## src/rtl/best_arr_pkg.sv

```systemverilog
// rtl/best_arr_pkg.sv - shared geometry constants and FSM state type for the best-array sender
package best_arr_pkg;

   localparam int DATA_WIDTH = 11;
   localparam int ROW_SIZE   = 26;
   localparam int COL_SIZE   = 19;
   localparam int BLOCKING   = 4;
   localparam int NUM_QUERYS = ROW_SIZE * COL_SIZE;
   localparam int ADDR_WIDTH = $clog2(NUM_QUERYS);
   localparam int HALF       = ROW_SIZE / 2;
   localparam int XB         = (HALF + BLOCKING - 1) / BLOCKING;

   typedef enum logic [1:0] {
      IDLE,
      RUN,
      DRAIN,
      DONE
   } state_t;

endpackage

```

## src/rtl/best_arr_addr_gen.sv

```systemverilog
// rtl/best_arr_addr_gen.sv - column-blocked address walker over the two half-images of the best array
module best_arr_addr_gen #(
   parameter int ROW_SIZE   = best_arr_pkg::ROW_SIZE,
   parameter int COL_SIZE   = best_arr_pkg::COL_SIZE,
   parameter int BLOCKING   = best_arr_pkg::BLOCKING,
   parameter int ADDR_WIDTH = $clog2(ROW_SIZE * COL_SIZE)
) (
   input  logic                  clk,
   input  logic                  rst,
   input  logic                  clear,
   input  logic                  advance,
   output logic [ADDR_WIDTH-1:0] addr,
   output logic                  last
);

   localparam int HALF = ROW_SIZE / 2;
   localparam int XB   = (HALF + BLOCKING - 1) / BLOCKING;

   localparam logic [ADDR_WIDTH-1:0] HALF_A     = ADDR_WIDTH'(HALF);
   localparam logic [ADDR_WIDTH-1:0] HALF_LAST  = ADDR_WIDTH'(HALF - 1);
   localparam logic [ADDR_WIDTH-1:0] ROW_A      = ADDR_WIDTH'(ROW_SIZE);
   localparam logic [ADDR_WIDTH-1:0] ROW_LAST   = ADDR_WIDTH'((COL_SIZE - 1) * ROW_SIZE);
   localparam logic [ADDR_WIDTH-1:0] BLK_A      = ADDR_WIDTH'(BLOCKING);
   localparam logic [ADDR_WIDTH-1:0] BLK_LAST   = ADDR_WIDTH'(BLOCKING - 1);
   localparam logic [ADDR_WIDTH-1:0] COL_LAST   = ADDR_WIDTH'((XB - 1) * BLOCKING);

   // Loop counters are held pre-scaled (y*ROW_SIZE, x*BLOCKING) so addr is a plain sum.
   logic                  px;
   logic [ADDR_WIDTH-1:0] row_base;
   logic [ADDR_WIDTH-1:0] col_base;
   logic [ADDR_WIDTH-1:0] xi;
   logic                  xi_end;
   logic                  y_end;
   logic                  x_end;

   always_comb begin
      // The partial last block ends early, which skips the out-of-half tuples outright.
      xi_end = (xi == BLK_LAST) || ((col_base + xi) == HALF_LAST);
      y_end  = (row_base == ROW_LAST);
      x_end  = (col_base == COL_LAST);
      last   = px & x_end & y_end & xi_end;
      addr   = (px ? HALF_A : '0) + row_base + col_base + xi;
   end

   always_ff @(posedge clk) begin
      if (rst || clear) begin
         px       <= 1'b0;
         row_base <= '0;
         col_base <= '0;
         xi       <= '0;
      end else if (advance) begin
         if (!xi_end) begin
            xi <= xi + 1'b1;
         end else begin
            xi <= '0;
            if (!y_end) begin
               row_base <= row_base + ROW_A;
            end else begin
               row_base <= '0;
               if (!x_end) begin
                  col_base <= col_base + BLK_A;
               end else begin
                  col_base <= '0;
                  px       <= ~px;
               end
            end
         end
      end
   end

endmodule

```

## src/rtl/best_arr_sender.sv

```systemverilog
// rtl/best_arr_sender.sv - streams the best-match index array from SRAM into the output FIFO
module best_arr_sender #(
   parameter int DATA_WIDTH = best_arr_pkg::DATA_WIDTH,
   parameter int ROW_SIZE   = best_arr_pkg::ROW_SIZE,
   parameter int COL_SIZE   = best_arr_pkg::COL_SIZE,
   parameter int BLOCKING   = best_arr_pkg::BLOCKING,
   parameter int ADDR_WIDTH = $clog2(ROW_SIZE * COL_SIZE)
) (
   input  logic                  clk,
   input  logic                  rst,
   input  logic                  send_best_arr,
   output logic                  busy,
   output logic                  done,
   output logic                  mem_ren,
   output logic [ADDR_WIDTH-1:0] mem_addr,
   input  logic [DATA_WIDTH-1:0] mem_rdata,
   output logic                  out_fifo_wenq,
   output logic [DATA_WIDTH-1:0] out_fifo_wdata,
   input  logic                  out_fifo_wfull_n
);

   import best_arr_pkg::state_t;
   import best_arr_pkg::IDLE;
   import best_arr_pkg::RUN;
   import best_arr_pkg::DRAIN;
   import best_arr_pkg::DONE;

   localparam int                CW         = ADDR_WIDTH + 1;
   localparam logic [CW-1:0]     NUM_A      = CW'(ROW_SIZE * COL_SIZE);

   state_t                state;
   logic                  inflight;
   logic [1:0]            occ;
   logic [1:0]            occ_next;
   logic [2:0]            pending;
   logic [DATA_WIDTH-1:0] buf0;
   logic [DATA_WIDTH-1:0] buf1;
   logic [CW-1:0]         word_cnt;
   logic                  cap;
   logic                  deq;
   logic                  ag_last;
   logic                  ag_clear;

   // Reset gates the strobes combinationally so an abort takes effect in the same cycle.
   always_comb begin
      cap            = inflight;
      out_fifo_wenq  = !rst && (occ != 2'd0) && out_fifo_wfull_n;
      deq            = out_fifo_wenq;
      out_fifo_wdata = buf0;
      occ_next       = occ + {1'b0, cap} - {1'b0, deq};
      pending        = {1'b0, occ} + {2'b00, inflight} - {2'b00, deq};
      mem_ren        = !rst && (state == RUN) && (pending < 3'd2);
      ag_clear       = (state == IDLE) && send_best_arr;
   end

   best_arr_addr_gen #(
      .ROW_SIZE  (ROW_SIZE),
      .COL_SIZE  (COL_SIZE),
      .BLOCKING  (BLOCKING),
      .ADDR_WIDTH(ADDR_WIDTH)
   ) u_addr_gen (
      .clk    (clk),
      .rst    (rst),
      .clear  (ag_clear),
      .advance(mem_ren),
      .addr   (mem_addr),
      .last   (ag_last)
   );

   always_ff @(posedge clk) begin
      if (rst) begin
         state    <= IDLE;
         busy     <= 1'b0;
         done     <= 1'b0;
         inflight <= 1'b0;
         occ      <= 2'd0;
         buf0     <= '0;
         buf1     <= '0;
         word_cnt <= '0;
      end else begin
         inflight <= mem_ren;
         occ      <= occ_next;
         done     <= 1'b0;

         // Head is buf0; a capture lands behind whatever survives this cycle's dequeue.
         case ({cap, deq})
            2'b11: begin
               if (occ == 2'd1) begin
                  buf0 <= mem_rdata;
               end else begin
                  buf0 <= buf1;
                  buf1 <= mem_rdata;
               end
            end
            2'b01: buf0 <= buf1;
            2'b10: begin
               if (occ == 2'd0) buf0 <= mem_rdata;
               else             buf1 <= mem_rdata;
            end
            default: ;
         endcase

         if (deq && (word_cnt != NUM_A)) word_cnt <= word_cnt + 1'b1;
         if (deq) assert (word_cnt < NUM_A);

         case (state)
            IDLE: begin
               if (send_best_arr) begin
                  state    <= RUN;
                  busy     <= 1'b1;
                  word_cnt <= '0;
               end
            end
            RUN: begin
               if (mem_ren && ag_last) state <= DRAIN;
            end
            DRAIN: begin
               if (!inflight && (occ_next == 2'd0)) begin
                  state <= DONE;
                  busy  <= 1'b0;
                  done  <= 1'b1;
               end
            end
            DONE: begin
               assert (word_cnt == NUM_A);
               state <= IDLE;
            end
            default: state <= IDLE;
         endcase
      end
   end

endmodule

```

## config.mk

```make
export PLATFORM = asap7
export DESIGN_NAME = best_arr_sender
export DESIGN_NICKNAME = d
export VERILOG_FILES = /design/src/rtl/best_arr_pkg.sv /design/src/rtl/best_arr_addr_gen.sv /design/src/rtl/best_arr_sender.sv
export SDC_FILE = /design/constraint.sdc
export NUM_CORES = 1
export LEC_CHECK = 0
export ABC_CLOCK_PERIOD_IN_PS = 530
export BUFFER_PORTS_ARGS = -buffer_cell BUFx4_ASAP7_75t_R
export CORE_MARGIN = 1.5
export CORE_UTILIZATION = 25
export CORNER = BC
export CTS_BUF_LIST = BUFx16f_ASAP7_75t_R
export DETAILED_ROUTE_END_ITERATION = 10
export MAX_ROUTING_LAYER = M5
export RECOVER_POWER = 50
export SLEW_MARGIN = 20
export SYNTH_ARGS = -nofsm -noshare
export SYNTH_HDL_FRONTEND = slang
export SYNTH_HIERARCHICAL = 1
export SYNTH_MINIMUM_KEEP_SIZE = 0
export SYNTH_SLANG_ARGS = --single-unit
```

## constraint.sdc

```tcl
# times in ps, capacitances in fF
create_clock -name clk -period 530 [get_ports clk]
set_input_delay 53 -clock clk [delete_from_list [all_inputs] [get_ports clk]]
set_output_delay 53 -clock clk [all_outputs]
set_load 5 [all_outputs]
```

# After elaboration in Yosys (flattened, before gate mapping)

Cells that the tools add are included.

Add/subtract/negate cells: 11
Mux-type cells: 18
Shifts and indexed selects: 0
Multipliers: 0
Reduce and logical (&&, ||, !) cells: 26
Bitwise operators: 5
$lt $le $gt $ge: 1
Eq/ne operators: 17
Divide/modulo/power cells: 0

Operator list:

| kind                  | count |
|---|---|
| $mux W11              | 4 |
| $add A9 B9 Y9         | 4 |
| $pmux W11 S3          | 1 |
| $mux W9               | 3 |
| $pmux W11 S2          | 1 |
| $eq A9 B4 Y1 const B  | 2 |
| $reduce_and A3 Y1     | 4 |
| $ne A2 B2 Y1 const B  | 5 |
| $add A9 B1 Y9 const B | 1 |
| $add A9 B3 Y9 const B | 1 |
| $add A9 B5 Y9 const B | 1 |
| $eq A9 B2 Y1 const B  | 1 |
| $eq A9 B9 Y1 const B  | 1 |
| $eq A2 B2 Y1 const B  | 4 |
| $pmux W2 S4           | 1 |
| $logic_and A1 B1 Y1   | 7 |
| $eq A2 B1 Y1 const B  | 3 |
| $logic_not A2 Y1      | 3 |
| $mux W2               | 3 |
| $reduce_bool A2 Y1    | 3 |
| $mux W4               | 1 |
| $reduce_and A2 Y1     | 2 |
| $reduce_and A4 Y1     | 1 |
| $add A2 B1 Y3         | 1 |
| 13 further kinds      | 20 |

Bits in read-only memories: 0
Bits in writable memories: 0
Memories kept: 0
Output and inout bits: 24
Bits in registers: 57
Input bits: 15
Bits in latches: 0
Word-level logic and storage cells: 89

# Logic depth before layout (Yosys ltp)

Gate-level depths: netlist (run 1).

Word-level depth: 9
Mapped depth: 14
Mapped depth without buffers: 13

# Modules after synthesis

The synthesis (run 1) kept the hierarchy.

By module, submodules not included:

| module            | sequential area each (um2) | area each (um2) | cells each | times used |
|---|---|---|---|---|
| best_arr_addr_gen | 7.290                      | 32.251          | 258        | 1 |
| best_arr_sender   | 8.456                      | 24.757          | 174        | 1 |

# Least setup slack after synthesis (run 1)

Ideal clock, no wire load.

Kind: reg-to-output
From: register u_addr_gen.px
To: output mem_addr[7]
Stages on the path, launching flop included: 15
Slack: 126.1 ps
Data required time: 477.0 ps
Buffers on the path: 1
Data arrival time: 350.9 ps
Cells stage by stage: DFFHQNx1 > BUFx2 > INVx1 > FAx1 > INVx1 > FAx1 > INVx1 > FAx1 > INVx1 > MAJx2 > MAJx2 > OA21x2 > AO21x1 > AO32x1 > XNOR2x2

Cells in the longest elaborated chain, start to end: 4

Ends and longest elaborated chain:

| element                    | line                    | text |
|---|---|---|
| start, declared            | best_arr_addr_gen.sv:28 | `logic px;` |
| start signal, assigned     | best_arr_addr_gen.sv:64 | `px <= ~px;` |
| $mux W4                    | best_arr_addr_gen.sv:42 | `addr = (px ? HALF_A : '0) + row_base + col_base + xi;` |
| $add A9 B9 Y9 (3 in a row) | best_arr_addr_gen.sv:42 |  |
| end, declared              | best_arr_sender.sv:15   | `output logic [ADDR_WIDTH-1:0] mem_addr,` |

Every way passes these cells.

# Worst setup path after layout (run 1)

Ends and elaborated chain as after synthesis.

==> run metrics, run 1 <==
status=finished, final reports clean; Worst Path Arrival=423 ps; xor/xnor share of the synthesized area=9.079%; clock buffer count from CTS=5; vias in the first global route=3675; Syn Std Cell Area=57.01 um2; number of port buffers=38; worst path required time=477 ps; Routed M4 length=69 um; fin. max-slew vios=0; Pre-antenna DRT Iters=4; drt drc=0; Synth Instances=432; flops & latches, synth=54; TritonCTS sink count=54; Setup CP Type=flip-flop to primary output; Max FO, Critical Path=7; maximum vdd ir drop=2.858 mV; via/cell ratio=7.018; final wirelength=1110 um; Fin. Hold Viols=0; most frequent CP cell=INVx1; GRT Total Usage=5.298%; sequential power share=43.9%; antenna cells=0; leak pwr=40.41 nW; # IOs=39; cell with the most instances after synthesis=INVx1; remaining antenna violation count=0; fmax=2101 MHz; syn_area_per_cell=0.1320 um2; synth unique cells=44; worst-margin pin slew=131.9 ps; largest stage delay on the critical path=61 ps; Clock Latency Late Sink=34 ps; hpwl dp=868.2 um; post-CTS sizing=0; Via Count=3916; root buffer cell=BUFx16f; nets=472; Synth top area share=27.62%; Power Total=0.3846 mW; Clock Pin Slew Worst Setup and Hold Paths=10 ps; largest net degree at the start of global routing=23; switch share=26.68%; sequential-to-total area share from yosys stat=27.62%; Synth area leader=DFFHQNx1; core area=223.7 um2; compound-cell area share of the yosys netlist=27.19%; WL M2=466 um; worst-path cell chain=INVx1 -> FAx1 -> INVx1 -> FAx1 -> INVx1 -> FAx1 -> INVx1 -> MAJx2 -> MAJx2 -> OA21x2 -> AO21x1 -> AO32x1 -> XNOR2x2 -> BUFx4; clock power share=39.2%; final clock skew=2.350 ps; endpoints failing setup=0; Finished Cell Area=62.94 um2; ys async rst share=0%; Logic pwr share=16.9%; Post-synth top flop=DFFHQNx1; global route overflow=0; Synthesized Nets=456; Initial DRC Count=78; min-delay worst type=flip-flop to flip-flop; main combinational cell family by area after synthesis=compound AO/OA/AOI/OAI gates; synthesis-to-finish area growth=10.41%; CP max-delay cell=DFFHQNx1; TritonCTS clock tree=done; Die ar.=327.6 um2; largest cells by area after synthesis=DFFHQNx1 28%, AOI211x1 8.0%, XNOR2x2 5.3%; wire length per cell=1.989 um; Routability Congestion=0.5773; Setup TNS Final=0 ps; M3 WL post-DR=542 um; RSZ-0062 raised after global routing=false; die height=18.10 um; fill count=969; Max-Cap Viols=0; CTS H-tree lvls=2; cts hold-fix bufs=0; Adder-Cell Fraction of Synth Area=4.143%; deepest clock path buffer count=2; Max Used Layer=M5; min Tclk post-route=476.0 ps; Post-CTS Setup Inserts=0; Critical Path Start Type=flip-flop; relative slew slack=58.78%; NetSw=0.1026 mW; Pwr per Cell Area=6110 nW/um2; DP Area=61.24 um2; synth cell count leaders=58 x INVx1, 54 x DFFHQNx1, 28 x AND3x1; fin crit share=89.80%; fraction of the mapped netlist area in simple logic gates=21.92%; critical path capture point type=primary output; starting density of the core=25.48%; YS warnings=33; Cell Int Power=0.2819 mW; share of layout cells above drive strength 1=33.71%; first-pass GRT wire length=1762 um; die width=18.10 um; FP Rows=55
## state kept, by name (all words and copies together) (netlist names)
name	count
buf1	11
out_fifo_wdata	11
u_addr_gen/xi	9
u_addr_gen/row_base	8
u_addr_gen/col_base	7
occ	2
state	2
busy	1
cap	1
done	1
u_addr_gen/px	1
## metal layers
metal  vias up  GRT usage [%]
M7           -              -
M2        2185          9.282
M3         175          8.067
M6           0              -
M4          27          1.236
M5           0          1.225
M1        1529              -
## worst paths after layout
path,start,cells after the start,endpoint,slack (ps)
worst max-delay path,u_addr_gen/px$_SDFFE_PP0P_,14,mem_addr[7],54
worst min-delay path,buf1[8]$_SDFFE_PP0P_,1,buf1[8]$_SDFFE_PP0P_,41
worst max register to register,occ[0]$_SDFF_PP0_,10,u_addr_gen/xi[8]$_SDFFE_PP0P_,116
worst min register to register,buf1[8]$_SDFFE_PP0P_,1,buf1[8]$_SDFFE_PP0P_,41
## metrics by stage
stage | std cells | worst slack, ps | hold slack [ps] | util, %
2_1_floorplan | 432 | 126.1 | 38.96 | -
3_3_place_gp | 551 | 90.87 | 40.30 | 27.37
3_5_place_dp | 551 | 86.02 | 40.32 | 27.37
4_1_cts | 558 | 51.59 | 40.88 | 28.17
5_1_grt | 558 | 36.56 | 42.05 | 28.13
6_report | 558 | 54.05 | 40.75 | 28.13
## power groups by stage
stage | Clock (mW) | Combinational [mW] | Sequential (mW)
5_1_grt | 0.156 | 0.0677 | 0.169
6_report | 0.151 | 0.0652 | 0.169
4_1_cts | 0.152 | 0.0657 | 0.169
3_5_place_dp | 0 | 0.0654 | 0.173
3_3_place_gp | 0 | 0.0651 | 0.173
2_1_floorplan | 0 | 0.0597 | 0.170
## cell families (layout without fill, tap and decap cells)
kind of cell	count (synthesis)	count (layout)
DFF	54	54
other	1	1
and+or+nand+nor	131	131
xor gates and xnor gates	32	32
buffers and inverters	91	107
adders and majority gates	13	13
AOI/OAI and AO/OA	110	110
## critical path: cells and delay by family (launching register included)
family	cells	cell delay, ps
fa+ha+maj	5	161
buf+inv	5	84
flops	1	61
compound gates	3	59
xor+xnor	1	21
## layout make-up
cell class / instances / area, um2 / area share [%]
Sequential cell: 54 / 15.75 / 25.02
Clock buffer: 5 / 1.604 / 2.548
Tie cell: 1 / 0.04374 / 0.06949
Tap cell: 110 / 3.208 / 5.096
Clock inverter: 2 / 0.1750 / 0.2780
Inverter: 61 / 2.712 / 4.309
Timing Repair Buffer: 39 / 3.937 / 6.254
Multi-Input combinational cell: 286 / 35.52 / 56.43
## cells in the final DEF (no fill, tap or decap), drive strengths merged
cell / instances
AND2: 16
OR2: 14
NAND2: 11
MAJ: 4
OA211: 8
TIELO: 1
AND4: 15
OR3: 9
XOR2: 12
XNOR2: 20
AO21: 22
OAI21: 6
AOI21: 4
AND5: 2
OR4: 18
AND3: 28
AO22: 2
AO211: 1
OA31: 2
AOI211: 26
AOI221: 1
NOR2: 13
DFFHQN: 54
INV: 63
FA: 9
NOR3: 2
OA22: 2
AO32: 15
AO31: 12
OR5: 3
OA21: 9
BUF: 44
Power figures use the tool's default switching activity.
==> inputs of run 2 (changes only) <==
--- a/config.mk
+++ b/config.mk
@@ -5,7 +5,7 @@
 export SDC_FILE = /design/constraint.sdc
 export NUM_CORES = 1
 export LEC_CHECK = 0
-export ABC_CLOCK_PERIOD_IN_PS = 530
+export ABC_CLOCK_PERIOD_IN_PS = 510
 export BUFFER_PORTS_ARGS = -buffer_cell BUFx4_ASAP7_75t_R
 export CORE_MARGIN = 1.5
 export CORE_UTILIZATION = 25
@@ -13,7 +13,6 @@
 export CTS_BUF_LIST = BUFx16f_ASAP7_75t_R
 export DETAILED_ROUTE_END_ITERATION = 10
 export MAX_ROUTING_LAYER = M5
-export RECOVER_POWER = 50
 export SLEW_MARGIN = 20
 export SYNTH_ARGS = -nofsm -noshare
 export SYNTH_HDL_FRONTEND = slang
==> constraint.sdc (replaced) <==
# times in ps, capacitances in fF
create_clock -name clk -period 510 [get_ports clk]
set_input_delay 51 -clock clk [delete_from_list [all_inputs] [get_ports clk]]
set_output_delay 51 -clock clk [all_outputs]
set_load 5 [all_outputs]
==> run 2 against run 1 <==
Against the previous run:
- combinational power up 7.4%
- register-to-register slack improved by 38 ps
- sequential share of layout area fell by 0.098 points
- global-route usage fell by 0.11 points
- clock skew increased by 0.90 ps
- critical path depth down 4
- hold slack lost 2.2 ps
- utilization grew 0.11 points
- count of clock-buffer cells in the layout is the same
- flip-flop and latch count stayed put
- cell area is 0.39% higher
- critical endpoint is now mem_addr[8]
==> run metrics, run 2 (same netlist as run 1, synthesis figures left out) <==
die width=18.10 um (unchanged); fin crit share=92.93%; Die ar.=327.6 um2 (unchanged); maximum vdd ir drop=2.558 mV (was 2.858 mV); min Tclk post-route=473.9 ps; post-CTS sizing=0 (unchanged); CTS H-tree lvls=2 (unchanged); hpwl dp=842.4 um (was 868.2 um); TritonCTS clock tree=done (unchanged); Max Used Layer=M5 (unchanged); fin. max-slew vios=0 (unchanged); worst path required time=459 ps (was 477 ps); Clock Latency Late Sink=35 ps (was 34 ps); number of port buffers=38 (unchanged); drt drc=0 (unchanged); via/cell ratio=6.854 (was 7.018); Worst Path Arrival=423 ps (about the same); WL M2=427 um (was 466 um); Setup CP Type=flip-flop to primary output (unchanged); core area=223.7 um2 (unchanged); final wirelength=1060 um (was 1110 um); worst-path cell chain=FAx1 -> INVx1 -> FAx1 -> AO21x1 -> AO32x1 -> AO21x1 -> OA211x2 -> OR5x1 -> XNOR2x2 -> BUFx4 (was INVx1 -> FAx1 -> INVx1 -> FAx1 -> INVx1 -> FAx1 -> INVx1 -> MAJx2 -> MAJx2 -> OA21x2 -> AO21x1 -> AO32x1 -> XNOR2x2 -> BUFx4); remaining antenna violation count=0 (unchanged); final clock skew=3.245 ps (was 2.350 ps); largest stage delay on the critical path=76 ps (was 61 ps); starting density of the core=25.48% (unchanged); critical path capture point type=primary output (unchanged); vias in the first global route=3610 (was 3675); RSZ-0062 raised after global routing=false (unchanged); leak pwr=40.76 nW (was 40.41 nW); share of layout cells above drive strength 1=34.44% (was 33.71%); clock buffer count from CTS=5 (unchanged); Clock Pin Slew Worst Setup and Hold Paths=11 ps (was 10 ps); Routability Congestion=0.5739 (was 0.5773); Critical Path Start Type=flip-flop (unchanged); most frequent cells in the layout=58 x INVx1, 54 x DFFHQNx1, 38 x BUFx4, 28 x AND3x1, 26 x AOI211x1 (was 59 x INVx1, 54 x DFFHQNx1, 37 x BUFx4, 28 x AND3x1, 26 x AOI211x1); first-pass GRT wire length=1738 um (was 1762 um); worst-margin pin slew=94.99 ps (was 131.9 ps); GRT Total Usage=5.183% (was 5.298%); largest net degree at the start of global routing=22 (was 23); deepest clock path buffer count=2 (unchanged); fmax=2110 MHz; FP Rows=55 (unchanged); TritonCTS sink count=54 (unchanged); Post-CTS Setup Inserts=0 (unchanged); min-delay worst type=primary input to flip-flop (was flip-flop to flip-flop); relative slew slack=70.32% (was 58.78%); nets=474 (was 472); # IOs=39 (unchanged); Routed M4 length=66 um (was 69 um); Max-Cap Viols=0 (unchanged); Setup TNS Final=0 ps (unchanged); die height=18.10 um (unchanged); commonest non-fill, non-tap cell in the layout=INVx1 (unchanged); root buffer cell=BUFx16f (unchanged); Util after Layout=28.24% (was 28.13%); global route overflow=0 (unchanged); CP max-delay cell=FAx1 (was DFFHQNx1); Max FO, Critical Path=7 (unchanged); cts hold-fix bufs=0 (unchanged); Pre-antenna DRT Iters=4 (unchanged); synthesis-to-finish area growth=10.84% (was 10.41%); wire length per cell=1.893 um (was 1.989 um); Pwr per Cell Area=6328 nW/um2 (was 6110 nW/um2); antenna cells=0 (unchanged); M3 WL post-DR=540 um (was 542 um); Fin. Hold Viols=0 (unchanged); Via Count=3838 (was 3916); Initial DRC Count=95 (was 78); endpoints failing setup=0 (unchanged); status=finished, final reports clean (unchanged)
==> run 2: cell types whose count changed in the layout (fill, tap and decap cells not counted), sizes merged <==
cell and change:
BUF +2
==> run 2: metal layers <==
metal	up-vias	global-route usage [%]
M1	1533	-
M4	23	1.044
M2	2128	8.886
M3	154	8.167
M6	0	-
M5	0	1.212
M7	-	-
==> run 2: worst paths after layout <==
kind                                                 start                            end  slack (ps)  depth (start not counted)
worst max register to register           occ[0]$_SDFF_PP0_  u_addr_gen/xi[8]$_SDFFE_PP0P_         154                         10
worst max-delay path            u_addr_gen/px$_SDFFE_PP0P_                    mem_addr[8]          36                         10
worst min-delay path                          mem_rdata[3]           buf1[3]$_SDFFE_PP0P_          39                          3
worst min register to register        buf1[5]$_SDFFE_PP0P_           buf1[5]$_SDFFE_PP0P_          40                          1
==> run 2: worst max-delay path, delay by kind of cell, from the launching register on <==
kind,cells,cell delay [ps]
DFF,1,60
xor gates and xnor gates,1,22
and+or+nand+nor,1,30
adders and majority gates,2,134
AOI/OAI and AO/OA,4,106
buffers and inverters,2,35
==> run 2: where the power goes <==
part           switching (mW)  internal [mW]
Combinational          0.0376         0.0323
Sequential            0.00415          0.169
Clock                  0.0645         0.0919
==> run 2: layout make-up <==
class,count,area [um2]
inverter,61,2.741
clock buffer,5,1.604
tie,1,0.04374
clock inverter,2,0.1750
tap,110,3.208
timing repair buffer,41,4.141
multi-input combinational,286,35.53
fill,946,160.5
sequential,54,15.75
==> run 2: stage by stage <==
| stage | cells | hold slack (ps) | power [mW] | cell area [um2] | setup WS [ps] |
|---|---|---|---|---|---|
| 3_5_place_dp | 553 | 40.12 | 0.2484 | 61.41 | 70.96 |
| 5_1_grt | 560 | 39.83 | 0.4079 | 63.19 | 23.02 |
| 4_1_cts | 560 | 38.39 | 0.4016 | 63.19 | 32.21 |
| 2_1_floorplan | 432 | 38.96 | 0.2385 | 57.01 | 108.1 |
| 3_3_place_gp | 553 | 40.35 | 0.2479 | 61.41 | 73.24 |
| 6_report | 560 | 38.52 | 0.3998 | 63.19 | 36.06 |
==> inputs of run 3 (changes only) <==
--- a/config.mk
+++ b/config.mk
@@ -5,14 +5,15 @@
 export SDC_FILE = /design/constraint.sdc
 export NUM_CORES = 1
 export LEC_CHECK = 0
-export ABC_CLOCK_PERIOD_IN_PS = 510
+export ABC_CLOCK_PERIOD_IN_PS = 425
 export BUFFER_PORTS_ARGS = -buffer_cell BUFx4_ASAP7_75t_R
 export CORE_MARGIN = 1.5
-export CORE_UTILIZATION = 25
+export CORE_UTILIZATION = 55
 export CORNER = BC
 export CTS_BUF_LIST = BUFx16f_ASAP7_75t_R
 export DETAILED_ROUTE_END_ITERATION = 10
 export MAX_ROUTING_LAYER = M5
+export PLACE_DENSITY = 0.79
 export SLEW_MARGIN = 20
 export SYNTH_ARGS = -nofsm -noshare
 export SYNTH_HDL_FRONTEND = slang
==> constraint.sdc (replaced) <==
# times in ps, capacitances in fF
create_clock -name clk -period 425 [get_ports clk]
set_input_delay 42.5 -clock clk [delete_from_list [all_inputs] [get_ports clk]]
set_output_delay 42.5 -clock clk [all_outputs]
set_load 5 [all_outputs]
==> run 3 against run 2 <==
Against the previous run:
- utilization is 35 points higher
- clock power is 27% higher
- sequential share of layout area is 0.41 points lower
- cell area is 1.8% higher
==> run metrics, run 3 (same netlist as run 1, synthesis figures left out) <==
Pre-antenna DRT Iters=4 (unchanged); antenna cells=0 (unchanged); critical path capture point type=primary output (unchanged); fmax=2448 MHz; DP Area=60.71 um2 (was 61.41 um2); die width=13.18 um (was 18.10 um); largest net degree at the start of global routing=23 (was 22); wire length per cell=1.905 um (was 1.893 um); cts hold-fix bufs=0 (unchanged); area of the multi-input gates=35.55 um2 (was 35.53 um2); endpoints failing setup=0 (unchanged); Setup TNS Final=0 ps (unchanged); fin. max-slew vios=0 (unchanged); most frequent CP cell=FAx1; RSZ-0062 raised after global routing=false (unchanged); nets=496 (was 474); M3 WL post-DR=526 um (was 540 um); FP Rows=37 (was 55); Worst Path Arrival=366 ps (was 423 ps); deepest clock path buffer count=2 (unchanged); fin crit share=96.11%; pre-CTS setup slack=6.749 ps (was 70.96 ps); starting density of the core=56.21% (was 25.48%); relative slew slack=67.76% (was 70.32%); drt drc=0 (unchanged); Clock Pin Slew Worst Setup and Hold Paths=12 ps (was 11 ps); worst-path cell chain=INVx2 -> FAx1 -> INVx1 -> FAx1 -> BUFx3 -> NOR3x1 -> AO21x1 -> AO32x1 -> AO21x2 -> OA211x2 -> OR5x1 -> XNOR2x2 -> BUFx4f (was FAx1 -> INVx1 -> FAx1 -> AO21x1 -> AO32x1 -> AO21x1 -> OA211x2 -> OR5x1 -> XNOR2x2 -> BUFx4); most frequent cells in the layout=55 x INVx1, 52 x DFFHQNx1, 36 x BUFx4, 28 x AND3x1, 26 x AOI211x1 (was 58 x INVx1, 54 x DFFHQNx1, 38 x BUFx4, 28 x AND3x1, 26 x AOI211x1); Setup CP Type=flip-flop to primary output (unchanged); Routed M4 length=79 um (was 66 um); global route overflow=0 (unchanged); buffers and inverters on the worst path=4 (was 2); Max FO, Critical Path=4 (was 7); final clock skew=2.807 ps (was 3.245 ps); hpwl dp=785.1 um (was 842.4 um); synthesis-to-finish area growth=12.89% (was 10.84%); leak pwr=44.08 nW (was 40.76 nW); GRT Total Usage=9.445% (was 5.183%); via/cell ratio=7.214 (was 6.854); Initial DRC Count=102 (was 95); Fin. Hold Viols=0 (unchanged); status=finished, final reports clean (unchanged); Critical Path Source=u_addr_gen/px$_SDFFE_PP0P_ (unchanged); commonest non-fill, non-tap cell in the layout=INVx1 (unchanged); clock buffer count from CTS=5 (unchanged); Final WS setup=16.54 ps (was 36.06 ps); sequential cell area=15.78 um2 (was 15.75 um2); TritonCTS sink count=54 (unchanged); Finished Cell Area=64.36 um2 (was 63.19 um2); final wirelength=1042 um (was 1060 um); Max-Cap Viols=0 (unchanged); worst-margin pin slew=103.2 ps (was 94.99 ps); root buffer cell=BUFx16f (unchanged); number of port buffers=38 (unchanged); TritonCTS clock tree=done (unchanged); critical hold path startpoint=mem_rdata[4] (was mem_rdata[3]); Routability Congestion=0.6272 (was 0.5739); Via Count=3946 (was 3838); Die ar.=173.7 um2 (was 327.6 um2); die height=13.18 um (was 18.10 um); largest stage delay on the critical path=43 ps (was 76 ps); min-delay worst type=primary input to flip-flop (unchanged); Critical Path Start Type=flip-flop (unchanged); RR Startpoint=occ[0]$_SDFF_PP0_ (unchanged); worst path required time=383 ps (was 459 ps); CP max-delay cell=DFFHQNx2 (was FAx1); vias in the first global route=3750 (was 3610); maximum vdd ir drop=3.157 mV (was 2.558 mV); core area=101.4 um2 (was 223.7 um2); critical path's top delay family=compound AO/OA/AOI/OAI gates (was adder cells); remaining antenna violation count=0 (unchanged); share of layout cells above drive strength 1=38.90% (was 34.44%); first-pass GRT wire length=1737 um (was 1738 um); Pwr per Cell Area=7614 nW/um2 (was 6328 nW/um2); WL M2=409 um (was 427 um); CTS H-tree lvls=2 (unchanged); min Tclk post-route=408.5 ps; # IOs=39 (unchanged); Clock Latency Late Sink=34 ps (was 35 ps); fill count=506 (was 946)
run 3: changes by cell type in the layout (fill, tap and decap cells not counted), moves of 2 or more:
cell | before | now
BUFx4f | 0 | 2
INVx2 | 2 | 4
DFFHQNx2 | 0 | 2
BUFx3 | 3 | 25
INVx5 | 0 | 2
INVx1 | 58 | 55
DFFHQNx1 | 54 | 52
BUFx4 | 38 | 36
run 3: stage by stage:
stage               hold WS, ps  total power [mW]  std cells  utilization [%]
finish                    30.97            0.4900        547            63.46
global placement          40.24            0.2973        521            59.86
CTS                       30.83            0.4923        538            62.64
floorplan                 38.96            0.2862        432                -
detailed placement        40.09            0.2980        521            59.86
global route              31.03            0.5002        547            63.46
run 3: area by class of cell:
| class | instances | area share (%) |
|---|---|---|
| sequential | 54 | 24.51 |
| clock buffer | 5 | 2.492 |
| tie | 1 | 0.06797 |
| inverter | 61 | 4.327 |
| clock inverter | 3 | 0.5437 |
| tap | 74 | 3.353 |
| timing repair buffer | 63 | 9.470 |
| multi-input combinational | 286 | 55.23 |
run 3: report_power, final:
part / total, mW / leakage [nW] / internal [mW] / switching, mW
clock: 0.198 / 1.92 / 0.114 / 0.0837
combinational: 0.0845 / 33.2 / 0.0388 / 0.0457
sequential: 0.208 / 8.97 / 0.203 / 0.00489
run 3: final timing paths:
check | endpoint | cells past startpoint | slack (ps)
setup reg to reg | u_addr_gen/xi[8]$_SDFFE_PP0P_ | 10 | 75
hold / removal | buf1[4]$_SDFFE_PP0P_ | 3 | 31
setup / recovery | mem_addr[8] | 13 | 17
hold reg to reg | buf1[1]$_SDFFE_PP0P_ | 1 | 40
run 3: per-layer routing:
metal  GRT usage, %  up-vias  share of wire (%)
M1                -     1577                  -
M2            16.95     2142                 39
M3            14.79      196                 50
M4            1.770       31                7.6
M5            1.611        0                2.6
M6                -        0                  0
M7                -        -                  0
run 3: tightest hold or removal path, stage by stage:
cell      delay [ps]
BUFx4             16
AOI211x1           9
AOI211x1           8
run 3: timing repair:
item,4_1_cts,5_1_grt
gates resized for setup,5,3
endpoints found under the setup margin,2,2
setup buffers,9,9
cloned,0,0
pin swaps,4,9
